## config.mk

```make
export PLATFORM = ihp-sg13g2
export DESIGN_NAME = pipe_hazard_ctrl
export DESIGN_NICKNAME = d
export VERILOG_FILES = /design/src/rtl/pipe_hazard_ctrl.sv
export SDC_FILE = /design/constraint.sdc
export NUM_CORES = 1
export LEC_CHECK = 0
export BUFFER_PORTS_ARGS = -buffer_cell sg13g2_buf_2
export CORE_ASPECT_RATIO = 1.2
export CORE_UTILIZATION = 30
export CTS_CLUSTER_SIZE = 7
export DETAILED_ROUTE_END_ITERATION = 10
export MAX_ROUTING_LAYER = Metal4
export SLEW_MARGIN = 20
export SYNTH_ARGS = -nofsm -noshare
export SYNTH_HDL_FRONTEND = slang
export SYNTH_SLANG_ARGS = --single-unit
```

## constraint.sdc

```tcl
create_clock -name clk -period 1.5 [get_ports clk]
set_clock_uncertainty 0.1 [all_clocks]
set_input_delay 0.3 -clock clk [delete_from_list [all_inputs] [get_ports clk]]
set_output_delay 0.3 -clock clk [all_outputs]
set_load 0.005 [all_outputs]
```

## src/rtl/pipe_hazard_ctrl.sv

```systemverilog
// pipe_hazard_ctrl: hazard and stall controller for a 5-stage in-order pipeline.
// Resolves load-use hazards, taken-branch flushes and data-memory wait states.
// Control outputs are Mealy (combinational from state and inputs). Priority,
// highest first: error, memory stall, branch, load-use.
//
// Optional feature: define HAZARD_PERF_CNT_EN to build the saturating
// stall_cycles / flush_events counters. Without it both ports are tied to 0.
//
// Ports
//   clk, rst_n             clock, asynchronous active-low reset
//   id_rs1, id_rs2         source registers of the instruction in ID
//   ex_rd, ex_memread      destination and load flag of the instruction in EX
//   ex_branch_taken        taken branch resolved in EX
//   mem_req, dmem_ready    MEM-stage access request, data memory completion
//   pc_write, ifid_write   PC and IF/ID register enables
//   pipe_hold              hold of ID/EX, EX/MEM and MEM/WB
//   ifid_flush, idex_flush bubble insertion into IF/ID and ID/EX
//   mem_err                sticky data-memory timeout
//   stall_cycles           count of cycles with pc_write low
//   flush_events           count of cycles with ifid_flush high
module pipe_hazard_ctrl #(
   parameter int unsigned WAIT_MAX = 16
) (
   input  logic        clk,
   input  logic        rst_n,
   input  logic [4:0]  id_rs1,
   input  logic [4:0]  id_rs2,
   input  logic [4:0]  ex_rd,
   input  logic        ex_memread,
   input  logic        ex_branch_taken,
   input  logic        mem_req,
   input  logic        dmem_ready,
   output logic        pc_write,
   output logic        ifid_write,
   output logic        pipe_hold,
   output logic        ifid_flush,
   output logic        idex_flush,
   output logic        mem_err,
   output logic [15:0] stall_cycles,
   output logic [15:0] flush_events
);

   localparam int unsigned CNT_W = 8;

   typedef enum logic [1:0] {
      ST_RUN  = 2'd0,
      ST_WAIT = 2'd1,
      ST_ERR  = 2'd2
   } state_t;

   state_t             state, state_nxt;
   logic [CNT_W-1:0]   wait_cnt, wait_cnt_nxt;
   logic               branch_pend, branch_pend_nxt;
   logic               lu, ms;

   // Hazard conditions
   assign lu = ex_memread & (ex_rd != 5'd0) & ((ex_rd == id_rs1) | (ex_rd == id_rs2));
   assign ms = mem_req & ~dmem_ready;

   // State, wait counter and pending-branch registers
   always_ff @(posedge clk or negedge rst_n) begin
      if (!rst_n) begin
         state       <= ST_RUN;
         wait_cnt    <= '0;
         branch_pend <= 1'b0;
      end else begin
         state       <= state_nxt;
         wait_cnt    <= wait_cnt_nxt;
         branch_pend <= branch_pend_nxt;
      end
   end

   // Next state and Mealy control outputs
   always_comb begin
      state_nxt       = state;
      wait_cnt_nxt    = wait_cnt;
      branch_pend_nxt = branch_pend;
      pc_write        = 1'b1;
      ifid_write      = 1'b1;
      pipe_hold       = 1'b0;
      ifid_flush      = 1'b0;
      idex_flush      = 1'b0;
      mem_err         = 1'b0;
      case (state)
         ST_ERR: begin
            pc_write   = 1'b0;
            ifid_write = 1'b0;
            pipe_hold  = 1'b1;
            mem_err    = 1'b1;
         end
         default: begin
            if (ms) begin
               pc_write        = 1'b0;
               ifid_write      = 1'b0;
               pipe_hold       = 1'b1;
               // A branch resolved while frozen is remembered and flushed on release
               branch_pend_nxt = branch_pend | ex_branch_taken;
               if (state == ST_RUN) begin
                  // First stalled cycle already counts as wait cycle 1
                  state_nxt    = ST_WAIT;
                  wait_cnt_nxt = CNT_W'(1);
               end else if (wait_cnt == CNT_W'(WAIT_MAX - 1)) begin
                  state_nxt    = ST_ERR;
               end else begin
                  wait_cnt_nxt = wait_cnt + CNT_W'(1);
               end
            end else begin
               // Ready (or request gone) wins over a timeout in the same cycle
               state_nxt       = ST_RUN;
               wait_cnt_nxt    = '0;
               branch_pend_nxt = 1'b0;
               if (ex_branch_taken | branch_pend) begin
                  ifid_flush = 1'b1;
                  idex_flush = 1'b1;
               end else if (lu) begin
                  pc_write   = 1'b0;
                  ifid_write = 1'b0;
                  idex_flush = 1'b1;
               end
            end
         end
      endcase
   end

`ifdef HAZARD_PERF_CNT_EN
   // Saturating performance counters
   always_ff @(posedge clk or negedge rst_n) begin
      if (!rst_n) begin
         stall_cycles <= '0;
         flush_events <= '0;
      end else begin
         if (!pc_write && (stall_cycles != 16'hFFFF))
            stall_cycles <= stall_cycles + 16'd1;
         if (ifid_flush && (flush_events != 16'hFFFF))
            flush_events <= flush_events + 16'd1;
      end
   end
`else
   assign stall_cycles = '0;
   assign flush_events = '0;
`endif

endmodule
```

==> results of run 1 <==
==> critical path, delay by kind of cell <==
| kind | cells | cell delay (ns) |
|---|---|---|
| XOR/XNOR | 1 | 0.11 |
| buffers and inverters | 2 | 0.14 |
| AND/OR/NAND/NOR | 2 | 0.21 |
| AO/OA/AOI/OAI | 2 | 0.23 |
==> worst max path at each step <==
| stage | startpoint | endpoint | slack [ns] | depth (start not counted) |
|---|---|---|---|---|
| 2_1_floorplan | ex_rd[3] | pc_write | 0.26 | 5 |
| 3_3_place_gp | ex_rd[4] | idex_flush | 0.14 | 7 |
| 3_5_place_dp | ex_rd[4] | idex_flush | 0.1 | 7 |
| 4_1_cts | state[0] | ifid_write | 0.09 | 6 |
| 5_1_grt | ex_rd[4] | idex_flush | 0.02 | 7 |
| 6_report | ex_rd[4] | idex_flush | 0.1 | 7 |
==> cell families after synthesis <==
group                     synth area share
buffers and inverters                0.188
AOI/OAI and AO/OA                   0.0633
and+or+nand+nor                      0.214
other                              0.00497
xor gates and xnor gates             0.149
muxes                               0.0124
DFF                                  0.369
==> synth_stat cells, types with 2 or more instances <==
library cell,number
a21oi_1,7
buf_1,33
dfrbpq_1,11
inv_1,2
nand2_1,5
nor2_1,15
nor2b_1,3
nor3_1,3
o21ai_1,2
xor2_1,14
==> stage by stage <==
step           std cells  instance area (um2)
6_report             138                 1730
3_5_place_dp         134                 1670
4_1_cts              138                 1720
3_3_place_gp         134                 1670
5_1_grt              138                 1730
2_1_floorplan        140                 1690
==> state kept, by name, summed over array words and instances, names as in the netlist <==
name,count
branch_pend,1
wait_cnt,8
state,2
==> per-layer routing <==
| layer | GRT usage | vias up | wire, um | share of wire |
|---|---|---|---|---|
| Metal3 | 0.0660 | 6 | 1420 | 0.46 |
| Metal5 | - | - | 0 | 0 |
| Metal2 | 0.101 | 261 | 1630 | 0.53 |
| Metal4 | 0 | 0 | 29 | 0.0094 |
| Metal1 | - | 354 | - | - |
==> power by group through the flow <==
stage / combinational, mW / sequential, mW / clock, mW
finish: 0.0741 / 0.401 / 0.139
global route: 0.0847 / 0.401 / 0.153
CTS: 0.0705 / 0.401 / 0.144
detailed placement: 0.0704 / 0.406 / 0
global placement: 0.0681 / 0.406 / 0
floorplan: 0.0501 / 0.406 / 0
==> what timing repair did <==
action | CTS | global route
setup endpoints to repair | 0 | 2
hold endpoints to repair | 0 | 0
resized for setup | 0 | 1
==> layout make-up <==
type | instances | area share
clock buffer | 3 | 0.0252
clock inverter | 1 | 0.00315
inverter | 2 | 0.00631
multi-input combinational | 61 | 0.373
sequential | 11 | 0.312
tie | 32 | 0.135
timing repair buffer | 28 | 0.145
==> impl_results.md, run 1 <==
* Status: finished, final reports clean
* Combinational Power Share at 0.121
* NetSw at ~0.11 mW
* CTS Hold Bufs at 0
* Gr usage total at 0.0566
* Post-synthesis register bit count at 11
* Total power draw at 0.615 mW
* Routed via count at just over 600
* Die width at about 100 um
* Number of global-route vias before repair at 710
* Final setup fails at 0
* Rel. slew slack at 0.891
* Fraction of final layout cells sized beyond drive strength 1 at 0.232
* Hold Path Stages at 2
* Leak pwr at 180 nW
* CP required at 1.10 ns
* R2R depth at 5
* Max Fanout on Critical Path at 3
* Final Worst Setup Slack at around 0.097 ns
* Critical Path AT at 1.00 ns
* Die ar. at 11000 um2
* Clock buffer depth at 2
* Mapped Cells at about 110
* Post-layout util at 0.379
* Post-CTS Setup Inserts at 0
* Total CTS buffers at 3
* Drt pass-1 iters at 4
* Antenna violations before repair at 0
* Max-fanout violation count at 0
* Reg2reg start: wait_cnt[1]
* RD Place Congestion at around 0.71
* Die Y-Extent at ~110 um
* Critical Path Source Type: input pin
* Drt wl/cell at roughly 22 um
* Post-DRT Antenna Nets at 0
* WHS at 0.187 ns
* Clk sink count at 11
* First-pass GRT wire length at 4710 um
* Clock slew at reported path FFs at 0.04 ns
* Fillers at 306
* Multi-input gate area at 644 um2
* RSZ-0062 raised after global routing: no
* Commonest non-fill, non-tap cell in the layout: tielo
* Area delta synth->final at 18.1%
* Int Power at 0.509 mW
* Syn_area_per_cell at around 13 um2
* Final critical path time including I/O delays and setup at 1.40 ns
* Seq. cell area at 539 um2
* Switch share at 0.172
* Final Hold Fails at 0
* Dominant cells by area after synthesis: dfrbpq_1 37%, buf_1 16%, xor2_1 14%
* Post-synth top area cell: dfrbpq_1
* CP max stage delay at 0.12 ns
* H-tree levels at 1
* Via density at 4.50
* Yosys warnings at 1
* Cell Rows at 19
* Measured slew at the worst slew-check pin at 0.273 ns
* Place WS at 0.0985 ns
* CTS tree: done
* Crit Reg-Reg Endpoint: wait_cnt[7]
* Max cap viols at 0
* Initial core utilization at 0.321
* Period utilization at 0.935
* Gr ovfl total at 0
* Hold crit path type: reg -> reg
* Largest net degree at the start of global routing at 9
* Initial DRC count at 35
* Worst Min Path Start: state[1]
* Max IR drop VDD at 1.81 mV
* Max Freq at 713 MHz
* CP Class: in -> out
* Antenna cells at 0
* Most common cell on crit path: buf_2
* Nets at 160
* Seq/Total Area, Yosys at 0.369
* Worst path slowest cell: a22oi_1
* Post-Synthesis Cell Area at around 1500 um2
* Yosys top cell area share at 0.369
* Final wirelength at 3080 um
* Ports at just under 60
* Worst Hold End: state[1]
* Most frequent cells in the layout: 32 x tielo, 26 x buf_2, 14 x nor2_1, 14 x xor2_1, 11 x dfrbpq_1
* Skew-Pair Late Insertion Delay at 0.17 ns
* Root buf cell: buf_4
* R2R Setup Slk at 0.41 ns
* Drc violations at 0
* Synth cell types at 24
* Sequential share of power at 0.653
* Critical Path End Type: output pin
* CORE AREA at 4550 um2
* Setup TNS at 0 ns
* PD cells at roughly 360 nW/um2
* Port Buffer Count at 26
* Post-DP HPWL at 2700 um
* Slew Viols, Final at 0
* Most used DFF post-synth: dfrbpq_1
* Tap Cells at 0
* Clk pwr share at 0.226
* Worst-path cell chain: buf_2 > xor2_1 > nor3_1 > a22oi_1 > o21ai_1 > and2_1 > buf_2
Power figures use the tool's default switching activity.
==> run 2, diff against run 1 <==
Settings changed: ABC_AREA set to 1, CORE_AREA set to 18 18 81 84, CORE_ASPECT_RATIO 1.2 to unset, CORE_UTILIZATION 30 to unset, DIE_AREA set to 0 0 99 102, PLACE_DENSITY set to 0.75.
==> run 2 against run 1 <==
Cell count up 24%. Combinational power up 12%. Maximum frequency rose by 4.5%. Flip-flop and latch count unchanged. Routed wire length rose by 14%. Critical endpoint is now ifid_write. Clock power decreased by 22%. Largest power group unchanged.
==> impl_results.md, run 2 <==
* Status: finished, final reports clean
* Nets at 193
* Max-fanout violation count at 0
* Yosys warnings at 1
* Worst path slowest cell: dfrbpq_1
* CTS tree: done
* Fraction of final layout cells sized beyond drive strength 1 at 0.234
* Final instance area at 1900 um2
* Syn_area_per_cell at 11.7 um2
* Final setup fails at 0
* RD Place Congestion at 0.736
* Post-Synthesis Cell Area at between 1500 and 2000 um2
* Post-CTS Setup Inserts at 0
* Top post-synthesis cells by count: 33 x buf_1, 19 x nand2_1, 15 x inv_1
* Largest Register: wait_cnt
* Critical Path AT at 0.94 ns
* Most frequent cells in the layout: 32 x tielo, 30 x buf_2, 19 x nand2_1
* Die Y-Extent at roughly 100 um
* Max cap viols at 0
* Critical Path End Type: output pin
* Critical path buffers and inverters at 3
* Gr ovfl total at 0
* Fin cells at 171
* Slew Viols, Final at 0
* CTS Hold Bufs at 0
* Die width at 99 um
* Fillers at roughly 250
* Max Fanout on Critical Path at 5
* Dominant cells by area after synthesis: dfrbpq_1 33%, buf_1 15%, nand2_1 8.4%
* Yosys top cell area share at 0.327
* Cell Rows at 17
* Area delta synth->final at 15.4%
* Post-synth top area cell: dfrbpq_1
* Largest register FFs at 8
* Measured slew at the worst slew-check pin at 0.238 ns
* Period utilization at 0.895
* PD cells at 311 nW/um2
* Total CTS buffers at 3
* Gr usage total at 0.0703
* Critical Path Source Type: register
* Post-DRT Antenna Nets at 0
* Ports at 59
* Post-DP HPWL at 2990 um
* Seq/Total Area, Yosys at 0.327
* Number of global-route vias before repair at around 860
* Hold Path Stages at 2
* Place WS at 0.150 ns
* Tap Cells at 0
* CP Depth at 7
* CP max stage delay at 0.24 ns
* Max IR drop VDD at 1.71 mV
* Most used DFF post-synth: dfrbpq_1
* Commonest non-fill, non-tap cell in the layout: tielo
* Drt wl/cell at approximately 21 um
* Total power draw at 0.593 mW
* Root buf cell: buf_2
* R2R depth at 8
* Post-synthesis register bit count at 11
* Max Freq at roughly 740 MHz
* Post-place instance area at 1870 um2
* CORE AREA at 4010 um2
* Antenna violations before repair at 0
* Die ar. at around 10000 um2
* Drt pass-1 iters at 4
* Post-layout util at 0.475
* Mapped Cells at between 100 and 150
* CP required at 1.10 ns
* Skew-Pair Late Insertion Delay at 0.17 ns
* Via density at 4.76
* Clock buffer depth at 2
* Worst-path cell chain: nor2_2 > nor2_2 > inv_1 > nor2_1 > inv_1 > nand2_1 > buf_2
* Final Worst Setup Slack at approximately 0.16 ns
* Routed via count at 814
* Critical path's top delay family: simple AND/OR/NAND/NOR gates
* Antenna cells at 0
* CP Class: reg -> out
* Clock slew at reported path FFs at 0.07 ns
* DP Cell Count at 167
* Hold crit path type: reg -> reg
* Leak pwr at about 140 nW
* Final critical path time including I/O delays and setup at 1.34 ns
* Largest net degree at the start of global routing at 9
* Port Buffer Count at 26
* Post-CTS Resized at 0
* Synth cell types at 22
* Initial DRC count at 54
* Setup TNS at 0 ns
* Drc violations at 0
* Biggest regs: wait_cnt x8, state x2, branch_pend x1
* RSZ-0062 raised after global routing: no
* H-tree levels at 1
* WHS at 0.189 ns
* Cell with the most instances after synthesis: buf_1
* Clk sink count at 11
* Final Hold Fails at 0
* First-pass GRT wire length at 5600 um
* Rel. slew slack at 0.905
* Final wirelength at 3520 um
* Initial core utilization at 0.411
## run 2: cell types whose count changed in the layout (fill, tap and decap cells not counted), moves of 2 or more
cell / delta
nand2_1: +14
inv_1: +13
xor2_1: -11
xnor2_1: +6
nand3_1: +5
buf_2: +4
nand2_2: +4
o21ai_1: +4
buf_4: -3
a21oi_2: +2
nor2_2: +2
## run 2: worst min-delay path: stages, from the launching register on
cell and delay, ns:
dfrbpq_1 0.20, a21oi_2 0.04, nor2_1 0.03
## run 2: area by class of cell
class	instances	area [um2]	share of cell area
clock buffers	3	27.2	0.0143
multi-input cells	80	758	0.398
tie cells	32	232	0.122
repair buffers	29	259	0.136
inverters	15	81.6	0.0429
clock inverters	1	5.44	0.00286
flip-flops and latches	11	539	0.283
## run 2: kinds of logic after synthesis
| kind of cell | Yosys count | synth area share |
|---|---|---|
| other cells | 1 | 0.00440 |
| simple gates | 55 | 0.282 |
| buf+inv | 49 | 0.209 |
| flops | 11 | 0.327 |
| compound gates | 15 | 0.0902 |
| xor+xnor | 10 | 0.0880 |
## run 2: path summary, 6_finish.rpt
| path | from | to | slack (ns) |
|---|---|---|---|
| worst max-delay path | state[0] | ifid_write | 0.16 |
| worst min-delay path | wait_cnt[3] | wait_cnt[3] | 0.19 |
| worst max register to register | wait_cnt[0] | wait_cnt[2] | 0.18 |
| worst min register to register | wait_cnt[3] | wait_cnt[3] | 0.19 |
| max in group asynchronous | rst_n | wait_cnt[7] | 0.78 |
| min in group asynchronous | rst_n | wait_cnt[2] | 0.22 |
## run 2: where the power goes
| part | internal (mW) | switching, mW |
|---|---|---|
| Sequential | 0.398 | 0.00298 |
| Combinational | 0.0366 | 0.0467 |
| Clock | 0.0421 | 0.0667 |
| Total | 0.476 | 0.116 |
## run 2: routing by layer
layer,part of all wire,global-route usage,wire length (um),vias up
Metal5,0,-,0,-
Metal4,0.037,0,129,0
Metal3,0.41,0.0751,1450,22
Metal2,0.55,0.134,1950,349
Metal1,-,-,-,443
